$ cat src/rtl/shared_reg_arbiter_pkg.sv
// Shared definitions for the round-robin shared-register arbiter: default sizing,
// FSM encoding and a wrap-around index helper.
package shared_reg_arbiter_pkg;

  localparam int NUM_REQ_DEF  = 4;
  localparam int DATA_W_DEF   = 8;
  localparam int MAX_HOLD_DEF = 4;

  localparam int ID_W   = $clog2(NUM_REQ_DEF);
  // Wide enough for any hold cap up to 15.
  localparam int HOLD_W = 4;

  typedef logic [0:0] state_t;
  localparam state_t ST_ARB  = 1'b0;
  localparam state_t ST_LOCK = 1'b1;

  function automatic int unsigned wrap_inc(input int unsigned idx, input int unsigned n);
    return (idx + 1 >= n) ? 0 : idx + 1;
  endfunction

endpackage

$ cat src/rtl/shared_reg_arbiter_rr_arbiter.sv
// Combinational round-robin picker: grants the first set request at or after ptr,
// wrapping via a doubled request vector.
module rr_arbiter #(
  parameter int NUM_REQ = 4,
  parameter int PTR_W   = $clog2(NUM_REQ)
) (
  input  logic [NUM_REQ-1:0] req,
  input  logic [PTR_W-1:0]   ptr,
  output logic [NUM_REQ-1:0] gnt
);

  logic [2*NUM_REQ-1:0] dreq;
  logic [2*NUM_REQ-1:0] mask;
  logic [2*NUM_REQ-1:0] masked;
  logic [2*NUM_REQ-1:0] sel;

  always_comb begin
    dreq   = {req, req};
    mask   = {(2*NUM_REQ){1'b1}} << ptr;
    masked = dreq & mask;
    // Isolate the lowest set bit; the upper copy supplies the wrapped candidates.
    sel    = masked & (~masked + {{(2*NUM_REQ-1){1'b0}}, 1'b1});
    gnt    = sel[NUM_REQ-1:0] | sel[2*NUM_REQ-1:NUM_REQ];
  end

endmodule

$ cat src/rtl/shared_reg_arbiter.sv
// Shares one holding register among several requesters with round-robin
// arbitration and capped locked bursts.
module shared_reg_arbiter
  import shared_reg_arbiter_pkg::*;
#(
  parameter int NUM_REQ  = NUM_REQ_DEF,
  parameter int DATA_W   = DATA_W_DEF,
  parameter int MAX_HOLD = MAX_HOLD_DEF
) (
  input  logic                        clk,
  input  logic                        rst,
  input  logic [NUM_REQ-1:0]          req,
  input  logic [NUM_REQ-1:0]          lock,
  input  logic [NUM_REQ*DATA_W-1:0]   wdata,
  output logic [NUM_REQ-1:0]          gnt,
  output logic [DATA_W-1:0]           q,
  output logic [$clog2(NUM_REQ)-1:0]  q_src,
  output logic                        q_upd,
  output logic                        locked
);

  localparam int SRC_W = $clog2(NUM_REQ);

  state_t              state_reg;
  logic [SRC_W-1:0]    ptr_reg;
  logic [SRC_W-1:0]    owner_reg;
  logic [HOLD_W-1:0]   hold_reg;
  logic [DATA_W-1:0]   q_reg;
  logic [SRC_W-1:0]    q_src_reg;
  logic                q_upd_reg;

  logic [DATA_W-1:0]   lanes [NUM_REQ];
  logic [NUM_REQ-1:0]  rr_gnt;
  logic [NUM_REQ-1:0]  owner_oh;
  logic [SRC_W-1:0]    arb_ptr;
  logic [SRC_W-1:0]    owner_next;
  logic [SRC_W-1:0]    gnt_idx;
  logic [SRC_W-1:0]    gnt_next;
  logic [HOLD_W:0]     hold_inc;
  logic                owner_req;
  logic                release_now;
  logic                keep_lock;
  logic                xfer;

  genvar gi;
  generate
    for (gi = 0; gi < NUM_REQ; gi++) begin : g_lane
      assign lanes[gi] = wdata[gi*DATA_W +: DATA_W];
    end
  endgenerate

  assign owner_oh    = NUM_REQ'(1) << owner_reg;
  assign owner_req   = |(req & owner_oh);
  assign release_now = (state_reg == ST_LOCK) && !owner_req;
  assign owner_next  = SRC_W'(wrap_inc(32'(owner_reg), 32'(NUM_REQ)));
  // An owner dropping req hands the cycle straight to the next requester.
  assign arb_ptr     = release_now ? owner_next : ptr_reg;

  rr_arbiter #(
    .NUM_REQ (NUM_REQ),
    .PTR_W   (SRC_W)
  ) u_rr (
    .req (req),
    .ptr (arb_ptr),
    .gnt (rr_gnt)
  );

  always_comb begin
    gnt = '0;
    if (rst) begin
      if ((state_reg == ST_LOCK) && owner_req) gnt = owner_oh;
      else                                     gnt = rr_gnt;
    end
  end

  always_comb begin
    gnt_idx = '0;
    for (int i = 0; i < NUM_REQ; i++) begin
      if (gnt[i]) gnt_idx = SRC_W'(i);
    end
  end

  assign xfer      = |gnt;
  assign gnt_next  = SRC_W'(wrap_inc(32'(gnt_idx), 32'(NUM_REQ)));
  // A new owner after a release starts counting from zero.
  assign hold_inc  = {1'b0, (release_now ? {HOLD_W{1'b0}} : hold_reg)} + {{HOLD_W{1'b0}}, 1'b1};
  assign keep_lock = |(lock & gnt) && (hold_inc < (HOLD_W+1)'(MAX_HOLD));

  always_ff @(posedge clk) begin
    if (!rst) begin
      state_reg <= ST_ARB;
      ptr_reg   <= '0;
      owner_reg <= '0;
      hold_reg  <= '0;
      q_reg     <= '0;
      q_src_reg <= '0;
      q_upd_reg <= 1'b0;
    end else begin
      q_upd_reg <= xfer;
      if (xfer) begin
        q_reg     <= lanes[gnt_idx];
        q_src_reg <= gnt_idx;
        if (keep_lock) begin
          state_reg <= ST_LOCK;
          owner_reg <= gnt_idx;
          hold_reg  <= hold_inc[HOLD_W-1:0];
        end else begin
          state_reg <= ST_ARB;
          ptr_reg   <= gnt_next;
          hold_reg  <= '0;
        end
      end else if (release_now) begin
        state_reg <= ST_ARB;
        ptr_reg   <= owner_next;
        hold_reg  <= '0;
      end
    end
  end

  assign q      = q_reg;
  assign q_src  = q_src_reg;
  assign q_upd  = q_upd_reg;
  assign locked = (state_reg == ST_LOCK);

endmodule

$ cat config.mk
export PLATFORM = asap7
export DESIGN_NAME = shared_reg_arbiter
export DESIGN_NICKNAME = d
export VERILOG_FILES = /design/src/rtl/shared_reg_arbiter_pkg.sv /design/src/rtl/shared_reg_arbiter_rr_arbiter.sv /design/src/rtl/shared_reg_arbiter.sv
export SDC_FILE = /design/constraint.sdc
export NUM_CORES = 1
export LEC_CHECK = 0
export ABC_AREA = 1
export BUFFER_PORTS_ARGS = -buffer_cell BUFx4_ASAP7_75t_R
export CAP_MARGIN = 20
export CORE_UTILIZATION = 55
export CORNER = BC
export DETAILED_ROUTE_END_ITERATION = 12
export GPL_ROUTABILITY_DRIVEN = 0
export GPL_TIMING_DRIVEN = 0
export PLACE_DENSITY = 0.79
export SYNTH_ARGS = -nofsm -noshare
export SYNTH_HDL_FRONTEND = slang
export SYNTH_SLANG_ARGS = --single-unit
$ cat constraint.sdc
# times in ps, capacitances in fF
create_clock -name clk -period 460 [get_ports clk]
set_input_delay 69 -clock clk [delete_from_list [all_inputs] [get_ports clk]]
set_output_delay 69 -clock clk [all_outputs]
set_load 2 [all_outputs]
==> results of run 1 <==
[kinds of logic (layout without fill, tap and decap cells)]
| logic type | after synthesis | count (layout) | synth area share [%] |
|---|---|---|---|
| and+or+nand+nor | 89 | 89 | 34.4 |
| AOI/OAI and AO/OA | 76 | 76 | 31.2 |
| buffers and inverters | 63 | 123 | 13.4 |
| DFF | 20 | 20 | 20.9 |
[cells in the mapped netlist, types with 4 or more instances]
cell type and number:
AND2x2 8, AO21x1 7, AOI21x1 23, BUFx2 5, BUFx6f 4, DFFHQNx1 20
INVx1 46, INVx2 4, NAND2x1 18, NAND2x2 12, NAND3x1 7, NOR2x1 16
NOR2x2 5, OAI21x1 42, OR2x2 16
[final timing paths]
| check | slack [ps] | endpoint | cells past startpoint | from |
|---|---|---|---|---|
| setup / recovery | 98 | gnt[3] | 13 | owner_reg[0] |
| hold / removal | 44 | hold_reg[2] | 2 | hold_reg[2] |
| setup reg to reg | 139 | q[6] | 16 | owner_reg[0] |
| hold reg to reg | 44 | hold_reg[2] | 2 | hold_reg[2] |
[layer usage]
metal | vias to the layer above | share of wire, % | GRT usage (%)
M1 | 894 | - | -
M5 | 0 | 6.5 | 2.31
M2 | 1095 | 38 | 18.9
M3 | 104 | 47 | 17.3
M7 | - | 0 | 0
M6 | 0 | 0 | 0
M4 | 37 | 8.4 | 2.88
[cells in the final DEF (no fill, tap or decap), types with 3 or more instances in the layout]
master,netlist,layout
BUFx4,0,56
INVx1,46,46
OAI21x1,42,42
AOI21x1,23,23
DFFHQNx1,20,20
NAND2x1,18,18
NOR2x1,16,16
OR2x2,16,16
NAND2x2,12,12
BUFx2,5,8
AND2x2,8,8
NAND3x1,7,7
AO21x1,7,7
NOR2x2,5,5
INVx2,4,4
BUFx6f,4,4
AND3x1,3,3
[through the flow]
| stage | hold slack [ps] | area, µm² | setup slack (ps) | total power (W) | util, % |
|---|---|---|---|---|---|
| after floorplan | 40.7 | 27.9 | 141 | 0.000549 | - |
| after global placement | 42.0 | 35.1 | 118 | 0.000633 | 70.7 |
| after detailed placement | 42.8 | 35.1 | 115 | 0.000636 | 70.7 |
| after CTS | 43.8 | 35.4 | 100 | 0.000667 | 71.3 |
| after global routing | 45.1 | 35.4 | 86.0 | 0.000688 | 71.3 |
| final | 44.1 | 35.4 | 98.4 | 0.000663 | 71.3 |
[cell type report]
class	count	area [µm²]	share of cell area [%]
clock inverters	1	0.0729	0.206
inverters	52	2.41	6.80
well taps	52	1.52	4.29
clock buffers	3	0.219	0.618
flip-flops and latches	20	5.83	16.5
plain buffers	11	1.33	3.75
multi-input cells	165	18.3	51.7
repair buffers	56	5.72	16.2
[worst register-to-register path: cells and delay by family (launching register included)]
kind / cells / stage delay (ps)
AND/OR/NAND/NOR: 6 / 98
AO/OA/AOI/OAI: 6 / 95
buffers and inverters: 4 / 78
flip-flops: 1 / 42
[power by group through the flow]
stage               Sequential [W]  Combinational (W)  Clock [W]
floorplan                 0.000131           0.000418          0
global placement          0.000132           0.000501          0
detailed placement        0.000132           0.000504          0
CTS                       0.000129           0.000505  0.0000329
global route              0.000130           0.000524  0.0000347
finish                    0.000129           0.000501  0.0000330
==> impl_results.md, run 1 <==
* Outcome: completed
* Category of the worst setup path capture point: primary output
* M4 wire length at 45 µm
* Port-buffer cells at 56
* Proportion of synthesized flip-flops having asynchronous set or reset at 0%
* Max Clock Freq at 2770 MHz
* Via count at 2130
* Clock Power Share at 5.0%
* Area of the mapped netlist at 27.9 µm²
* Sequential area share after synthesis at 20.9%
* Cell accounting for the most synthesized area: DFFHQNx1
* Count of cells resized by post-cts repair at 0
* Wire length of the first global-routing pass at 893 µm
* Share of post-route cells with drive strength above 1 at 39.3%
* Number of top-level pins at 58
* Final setup violating endpoints at 0
* Commonest register cell after synthesis: DFFHQNx1
* Largest delay contributor family on the critical path: simple AND/OR/NAND/NOR gates
* Kind of launch point of the worst setup path: register
* Layout Cells excl Fill at 360
* HP Class: register to register
* Ratio of routed vias to standard cells at 5.92
* Max-slew violation count at 0
* Worst slew margin relative to its limit at 83.5%
* First-pass DRT Iterations at 2
* Arrival time at the worst endpoint at 293 ps
* Sequence of cells on the critical path: BUFx6f, INVx4, NAND3x1, NAND2x2, NOR2x2, NAND3x1, NAND2x2, AOI21x1, NAND2x1, OAI21x1, NAND2x1, INVx1, BUFx4
* Static leakage at 22.4 nW
* Starting density of the core at 56.1%
* Category of the critical setup timing path: register to primary output
* Routed M2 length at 204 µm
* Half-perimeter wire length after detailed placement at 456 µm
* Number of placed cells counting well taps at 356
* Net Sw Power at 0.000342 W
* Clock tree from TritonCTS: done
* Delay of the slowest cell on the worst path at 42 ps
* Synthesized area per cell at 0.112 µm²
* Number of distinct library cells after synthesis at 27
* Area share of the largest cell type after synthesis at 20.9%
* Cts bufs inserted at 3
* Die Outline Area at 83.1 µm²
* Tot GR Track Use at 8.55%
* Top cells by area in the synthesized netlist: DFFHQNx1 (21%), OAI21x1 (18%), AOI21x1 (9.6%), INVx1 (7.2%), NAND2x2 (6.3%)
* Post-layout net count at 351
* Critical path's slowest cell: DFFHQNx1
* Switching Share at 51.6%
* Synth Net Count at 290
* DRC errors left at 0
* Clock latency of the later-clocked register in the worst-skew pair at 36 ps
* Transition time at the pin with the least slew margin at 52.7 ps
* Worst-case clock buffer depth at 2
* Filler instances at 313
* Final hold violations at 0
* Worst Path Buf+Inv at 4
* Power density over the cells at 18700 nW/µm²
* Die outline width at 9.12 µm
* Number of register bits inferred by synthesis at 20
* Share of power burned in registers at 19.4%
* Maximum level of the CTS H-tree at 1
* Internal Pwr Total at 0.000321 W
* Overflow left after global routing at 0
* TritonCTS sink count at 20
* Summed negative setup slack over all endpoints at 0 ps
* Largest net degree at the start of global routing at 13
* Layout overhead on the synthesized area at 27.0%
* Number of rows created at floorplan at 26
* Clock transition at the register clock pins on the worst setup and hold paths after CTS at 29 ps
* Post-CTS repair timing setup buffer count at 0
* CTS Hold Buffers Added at 0
* Maximum VDD drop at 0.00408 V
* Comb power frac at 75.6%
* Max Cap Viol at 0
* Number of warning messages in the yosys log at 1
* Shortest clock period the worst path allows after layout at 362 ps
* Diodes inserted at 0
* Ratio of final minimum period to clock period at 78.6%
* Post-detailed-routing wire length at 536 µm
* Root Buffer Master: BUFx2
* Final routed wire length divided by cell count at 1.49 µm
* Required time of the worst setup path at 391 ps
* Synthesized instance count at 248
* Largest fanout on the critical path at 8
* Iter 0 DRT Violations at 35
* Number of flip-flops in the largest register at 8
* Unrepaired setup endpoints after global routing: no
* Via count of the first global-routing pass at 2043
* Height of the die at 9.12 µm
* M3 wire length at 250 µm
* Largest clock skew in the final design at 3.61 ps
* Antenna violation net count after detailed routing at 0
* Floorplan core area at 49.7 µm²
Note: power is estimated with default switching activity, not from simulation.
==> run 2, diff against run 1 <==
--- a/config.mk
+++ b/config.mk
@@ -8,12 +8,12 @@
 export ABC_AREA = 1
 export BUFFER_PORTS_ARGS = -buffer_cell BUFx4_ASAP7_75t_R
 export CAP_MARGIN = 20
-export CORE_UTILIZATION = 55
+export CORE_UTILIZATION = 54
 export CORNER = BC
 export DETAILED_ROUTE_END_ITERATION = 12
 export GPL_ROUTABILITY_DRIVEN = 0
 export GPL_TIMING_DRIVEN = 0
-export PLACE_DENSITY = 0.79
+export PLACE_DENSITY = 0.78
 export SYNTH_ARGS = -nofsm -noshare
 export SYNTH_HDL_FRONTEND = slang
 export SYNTH_SLANG_ARGS = --single-unit
==> constraint.sdc (replaced) <==
# times in ps, capacitances in fF
create_clock -name clk -period 333 [get_ports clk]
set_input_delay 49.95 -clock clk [delete_from_list [all_inputs] [get_ports clk]]
set_output_delay 49.95 -clock clk [all_outputs]
set_load 2 [all_outputs]
==> run 2 against run 1 <==
- the flow now finishes with violations (setup timing)
- sequential share of layout area decreased by 0.37 points
- critical path depth up 1
- clock power increased by 49%
- wire length rose by 0.75%
- core utilization grew 1.1 points
- register-to-register slack worse by 130 ps
==> impl_results.md, run 2 (same netlist as run 1, synthesis figures left out) <==
* Via count of the first global-routing pass at 2132
* TritonCTS sink count at 20
* Overflow left after global routing at 0
* Area of the multi-input gates at 18.3 µm²
* Post-layout net count at 359
* Final standard cell area without fillers at 36.2 µm²
* Tot GR Track Use at 8.32%
* Starting density of the core at 55.7%
* M2 track demand over resource at 18.2%
* Arrival time at the worst endpoint at 284 ps
* Final worst setup slack at -1.21 ps
* Shortest clock period the worst path allows after layout at 334 ps
* Max-slew violation count at 0
* Share of post-route cells with drive strength above 1 at 40.8%
* Delay of the slowest cell on the worst path at 42 ps
* Largest clock skew in the final design at 2.33 ps
* Clock tree from TritonCTS: done
* Final setup violating endpoints at 1
* Footprint of the flip-flops and latches at 5.83 µm²
* Filler instances at 315
* Overall power of the completed layout at 0.000945 W
* Most used cells in the layout excluding fill and tap cells: BUFx4 (56), INVx1 (46), OAI21x1 (42), AOI21x1 (23), DFFHQNx1 (20)
* Critical path's slowest cell: DFFHQNx1
* M3 wire length at 241 µm
* Die outline width at 9.18 µm
* Routed M2 length at 208 µm
* Largest net degree at the start of global routing at 12
* Post-placement cell area at 35.1 µm²
* Number of flip-flops in the largest register at 8
* DRC errors left at 0
* Maximum VDD drop at 0.00579 V
* Largest delay contributor family on the critical path: compound AO/OA/AOI/OAI gates
* Category of the worst setup path capture point: primary output
* Maximum level of the CTS H-tree at 1
* Max Cap Viol at 0
* Diodes inserted at 0
* Final routed wire length divided by cell count at 1.47 µm
* Unrepaired setup endpoints after global routing: yes
* Iter 0 DRT Violations at 49
* Final hold violations at 0
* Ratio of final minimum period to clock period at 100%
* Clock transition at the register clock pins on the worst setup and hold paths after CTS at 27 ps
* Post-detailed-routing wire length at 540 µm
* Max Clock Freq at 2990 MHz
* Floorplan core area at 50.0 µm²
* Sequence of cells on the critical path: BUFx6f, INVx3, NAND2x1, NOR2x1, NOR2x1, NAND2x2, OAI21x1, AOI21x1, AOI21x1, NAND2x1, OAI21x1, NAND2x1, INVx1, BUFx4
* Kind of launch point of the worst setup path: register
* Layout overhead on the synthesized area at 29.9%
* Height of the die at 9.18 µm
* Largest fanout on the critical path at 7
* Static leakage at 23.1 nW
* Most common cell after layout, fill and taps aside: BUFx4
* Root Buffer Master: BUFx2
* M4 Usage GRT at 2.92%
* Clock latency of the later-clocked register in the worst-skew pair at 35 ps
* M4 wire length at 46 µm
* Power density over the cells at 26100 nW/µm²
* CTS Hold Buffers Added at 0
* Via count at 2190
* Worst Path Buf+Inv at 4
* Worst slew margin relative to its limit at 84.0%
* Number of rows created at floorplan at 26
* Outcome: finished with violations
* Number of top-level pins at 58
* Peak-usage layer in the global routing report: M2
* Antenna violation net count after detailed routing at 0
* Cts bufs inserted at 3
* Ratio of routed vias to standard cells at 5.95
* Worst-case clock buffer depth at 2
* First-pass DRT Iterations at 2
* Category of the critical setup timing path: register to primary output
* HP Class: input port to register
* Transition time at the pin with the least slew margin at 51.3 ps
* Violated checks: setup timing
* Port-buffer cells at 56
* CP most frequent cell: NAND2x1
* Wire length of the first global-routing pass at 915 µm
* Half-perimeter wire length after detailed placement at 456 µm
* M3 layer usage reported by global route at 14.9%
* Required time of the worst setup path at 283 ps
* Die Outline Area at 84.3 µm²
==> run 2: changes by cell type in the layout (fill, tap and decap cells not counted) <==
cell	delta
BUFx4f	+2
BUFx3	+9
INVx3	-1
BUFx2	-2
==> run 2: final cells by class <==
cell class                 instances  share of cell area (%)
timing repair buffer              64                    17.7
multi-input combinational        165                    50.6
inverter                          52                    6.65
sequential                        20                    16.1
clock buffer                       4                   0.927
buffer                            11                    3.83
tap                               52                    4.19
==> run 2: stage by stage <==
stage / TNS [ps] / instances / hold WS [ps] / util [%] / setup WS, ps
floorplan: 0 / 248 / 40.7 / - / 32.7
CTS: -0.827 / 362 / 40.7 / 71.2 / -0.827
global route: -15.0 / 368 / 40.4 / 72.3 / -12.1
global placement: 0 / 356 / 41.8 / 70.1 / 7.36
finish: -1.21 / 368 / 40.8 / 72.3 / -1.21
detailed placement: 0 / 356 / 42.0 / 70.1 / 5.42
==> run 2: final timing paths <==
path	from	endpoint	slack, ps	depth (start not counted)
max	owner_reg[1]	gnt[3]	-1	14
min reg2reg	hold_reg[2]	hold_reg[2]	43	2
min	lock[1]	locked	41	3
max reg2reg	owner_reg[1]	q[2]	11	18
==> run 2: worst register-to-register path: stages, from the launching register on <==
cell and delay (ps):
DFFHQNx1 42, BUFx6f 18, INVx3 10, NAND2x1 13, NOR2x1 11, NOR2x1 12
NAND2x2 14, OAI21x1 21, AOI21x1 21, AOI21x1 18, NAND2x1 11, OAI21x1 19
BUFx3 18, OAI21x1 10, INVx2 17, BUFx4f 21, AND2x2 19, OAI21x1 8
OAI21x1 10
==> run 2: metal layers <==
layer  vias up  part of all wire, %
M7           -                    0
M6           0                    0
M5           0                  8.1
M4          40                  8.5
M3         120                   45
M2        1120                   39
M1         910                    -
==> run 2: repair_timing <==
item,4_1_cts,5_1_grt
endpoints found under the setup margin,3,3
pin swaps,2,6
setup buffers,2,6
gates resized for setup,0,3
==> run 2: report_power, final <==
group	internal (W)	switching (W)
Combinational	0.000285	0.000433
Clock	0.0000195	0.0000297
Sequential	0.000164	0.0000145
==> run 3, diff against run 2 <==
--- a/config.mk
+++ b/config.mk
@@ -8,6 +8,7 @@
 export ABC_AREA = 1
 export BUFFER_PORTS_ARGS = -buffer_cell BUFx4_ASAP7_75t_R
 export CAP_MARGIN = 20
+export CORE_ASPECT_RATIO = 1.2
 export CORE_UTILIZATION = 54
 export CORNER = BC
 export DETAILED_ROUTE_END_ITERATION = 12
@@ -16,4 +17,6 @@
 export PLACE_DENSITY = 0.78
 export SYNTH_ARGS = -nofsm -noshare
 export SYNTH_HDL_FRONTEND = slang
+export SYNTH_HIERARCHICAL = 1
+export SYNTH_MINIMUM_KEEP_SIZE = 0
 export SYNTH_SLANG_ARGS = --single-unit
==> run 3 against run 2 <==
- the flow still finishes with violations (setup timing)
- sequential power fell by 3%
- flip-flop and latch count stayed put
- critical path depth is 9 higher
- combinational power up 33%
- final cell count rose by 18%
- design area is 19% higher
- wire length rose by 28%
- highest routed layer unchanged
- via count rose by 14%
- count of clock-buffer cells in the layout decreased by 1
- sequential share of layout area shrank 2.6 points
- hold slack lost 10 ps
- synthesized cell count up 4.4%
==> impl_results.md, run 3 <==
* Half-perimeter wire length after detailed placement at 461 µm
* Maximum VDD drop at 0.00607 V
* Cts bufs inserted at 3
* Most frequent cell after synthesis: INVx1
* Commonest register cell after synthesis: DFFHQNx1
* Simple logic cell fraction of the synthesized area at 36.9%
* Synthesized area per cell at 0.108 µm²
* Kind of launch point of the worst setup path: register
* Post-layout net count at 421
* Sequence of cells on the critical path: BUFx12, NOR2x2, NAND2x1, NAND2x1, NOR2x1, NAND2x2, INVx2, OAI21x1, INVx2, NAND2x2, NAND2x2, AOI21x1, INVx1, AOI21x1, NAND2x2, BUFx6f, NAND2x2, BUFx6f, BUFx12f, BUFx12f, OA21x2, AOI21x1, AOI21x1
* Setup slack at placement at -64.5 ps
* Switching Share at 44.6%
* Final setup violating endpoints at 23
* Port-buffer cells at 57
* Number of rows created at floorplan at 28
* Antenna violation net count after detailed routing at 0
* Net Sw Power at 0.000522 W
* Root Buffer Master: BUFx2
* Clock tree from TritonCTS: done
* Diodes inserted at 0
* Height of the die at 9.90 µm
* Die outline width at 8.58 µm
* Comb power frac at 81.4%
* Via count at 2496
* TritonCTS sink count at 20
* Synthesized instance count at 259
* Max Cap Viol at 0
* Iter 0 DRT Violations at 14
* HP Class: input port to register
* Unrepaired setup endpoints after global routing: yes
* CP most frequent cell: NAND2x2
* Most common cell after layout, fill and taps aside: BUFx4
* Max Clock Freq at 2830 MHz
* Source of the worst hold timing path: wdata[11]
* Layout overhead on the synthesized area at 53.1%
* Timing startpoint of the critical path: owner_reg[0]
* Wire length of the first global-routing pass at 1070 µm
* Static leakage at 30.0 nW
* Post-detailed-routing wire length at 690 µm
* Largest fanout on the critical path at 6
* Internal Pwr Total at 0.000650 W
* Compound-gate portion of the synthesized area at 27.9%
* Number of flip-flops in the largest register at 8
* Clock transition at the register clock pins on the worst setup and hold paths after CTS at 29 ps
* Number of placed cells counting well taps at 372
* Sequential area share after synthesis at 20.8%
* Tot GR Track Use at 9.70%
* Critical path's slowest cell: DFFHQNx1
* Top cells by area in the synthesized netlist: DFFHQNx1 (21%), AOI21x1 (13%), NAND2x1 (11%), INVx1 (8.9%), OAI21x1 (7.5%)
* Via count of the first global-routing pass at 2398
* Register-to-Register Setup Slack at -20 ps
* Share of post-route cells with drive strength above 1 at 46.8%
* Combinational family with the most area after synthesis: simple AND/OR/NAND/NOR gates
* Synth Net Count at 301
* Shortest clock period the worst path allows after layout at 353 ps
* Required time of the worst setup path at 362 ps
* Number of warning messages in the yosys log at 33
* Transition time at the pin with the least slew margin at 60.0 ps
* DRC errors left at 0
* Area share of the largest cell type after synthesis at 20.8%
* Summed negative setup slack over all endpoints at -343 ps
* Category of the worst setup path capture point: register
* Worst-case clock buffer depth at 2
* Max-slew violation count at 0
* Layout Cells excl Fill at 434
* Starting density of the core at 56.8%
* Proportion of synthesized flip-flops having asynchronous set or reset at 0%
* Ratio of final minimum period to clock period at 106%
* Area of the mapped netlist at 28.1 µm²
* Overflow left after global routing at 0
* Clock Power Share at 4.0%
* Final routed wire length divided by cell count at 1.59 µm
* Outcome: finished with violations
* Fraction of synthesized cell area in xor and xnor cells at 0.571%
* Final hold violations at 0
* Power density over the cells at 27200 nW/µm²
* Maximum level of the CTS H-tree at 1
* Share of power burned in registers at 14.7%
* Adder-cell share of the synthesized area at 0%
* Number of top-level pins at 58
* Floorplan core area at 49.4 µm²
* Largest net degree at the start of global routing at 13
* Worst slew margin relative to its limit at 81.2%
* Largest clock skew in the final design at 2.57 ps
* Worst slack on hold paths at 30.4 ps
* First-pass DRT Iterations at 3
* Most used cells in the layout excluding fill and tap cells: BUFx4 (53), INVx1 (51), BUFx3 (43), AOI21x1 (32), NAND2x1 (29)
* Die Outline Area at 84.9 µm²
* Category of the critical setup timing path: register to register
* Number of distinct library cells after synthesis at 29
* Cell accounting for the most synthesized area: DFFHQNx1
* Arrival time at the worst endpoint at 382 ps
* Violated checks: setup timing
* Cell types with the highest counts after synthesis: INVx1 (57), NAND2x1 (36), AOI21x1 (32)
* Overall power of the completed layout at 0.00117 W
* Clock latency of the later-clocked register in the worst-skew pair at 36 ps
* Final worst setup slack at -20.4 ps
* R2r startpoint: owner_reg[0]
* Number of register bits inferred by synthesis at 20
* Ratio of routed vias to standard cells at 5.75
* Delay of the slowest cell on the worst path at 42 ps
-- run 3: cell type report --
cell class,count,area (µm²)
Inverter,61,2.96
Multi-Input combinational cell,170,19.1
Sequential cell,20,5.83
Clock buffer,3,0.219
Buffer,8,1.22
Tap cell,56,1.63
Fill cell,225,6.40
Timing Repair Buffer,115,12.0
Clock inverter,1,0.0729
-- run 3: critical path, delay by kind of cell, from the launching register on --
| family | cells | cell delay (ps) |
|---|---|---|
| compound gates | 6 | 77 |
| buf+inv | 8 | 112 |
| flops | 1 | 42 |
| simple gates | 9 | 106 |
-- run 3: logic make-up (layout without fill, tap and decap cells) --
| kind of cell | Yosys count | after routing |
|---|---|---|
| simple gates | 99 | 99 |
| compound gates | 70 | 70 |
| buf+inv | 69 | 188 |
| flops | 20 | 20 |
| xor+xnor | 1 | 1 |
-- run 3: path summary, 6_finish.rpt --
kind / endpoint / cells past startpoint
max reg2reg: q[2] / 23
min reg2reg: hold_reg[3] / 2
min: q[3] / 3
max: q[2] / 23
-- run 3: what timing repair did --
action,in CTS,in global routing
setup endpoints to repair,24,24
hold buffers,0,0
setup buffers,32,25
gates cloned,1,1
resized for setup,33,10
pin swaps,35,31
-- run 3: power by group through the flow --
stage	logic, W	registers [W]	clock network (W)
floorplan	0.000548	0.000173	0
global placement	0.000656	0.000175	0
detailed placement	0.000659	0.000175	0
CTS	0.000825	0.000172	0.0000468
global route	0.000988	0.000174	0.0000486
finish	0.000953	0.000172	0.0000464
-- run 3: metrics by stage --
step	area (µm²)	utilization, %
3_5_place_dp	35.8	72.5
5_1_grt	43.0	87.0
6_report	43.0	87.0
4_1_cts	40.4	81.7
2_1_floorplan	28.4	-
3_3_place_gp	35.8	72.5
-- run 3: routing by layer --
metal / vias up / part of all wire [%] / global-route usage (%) / wire [µm]
M1: 1038 / - / - / -
M2: 1301 / 36 / 20.0 / 250
M3: 132 / 51 / 21.2 / 354
M4: 25 / 8.1 / 2.42 / 56
M5: 0 / 4.1 / 3.12 / 28
M6: 0 / 0 / 0 / 0
M7: - / 0 / 0 / 0
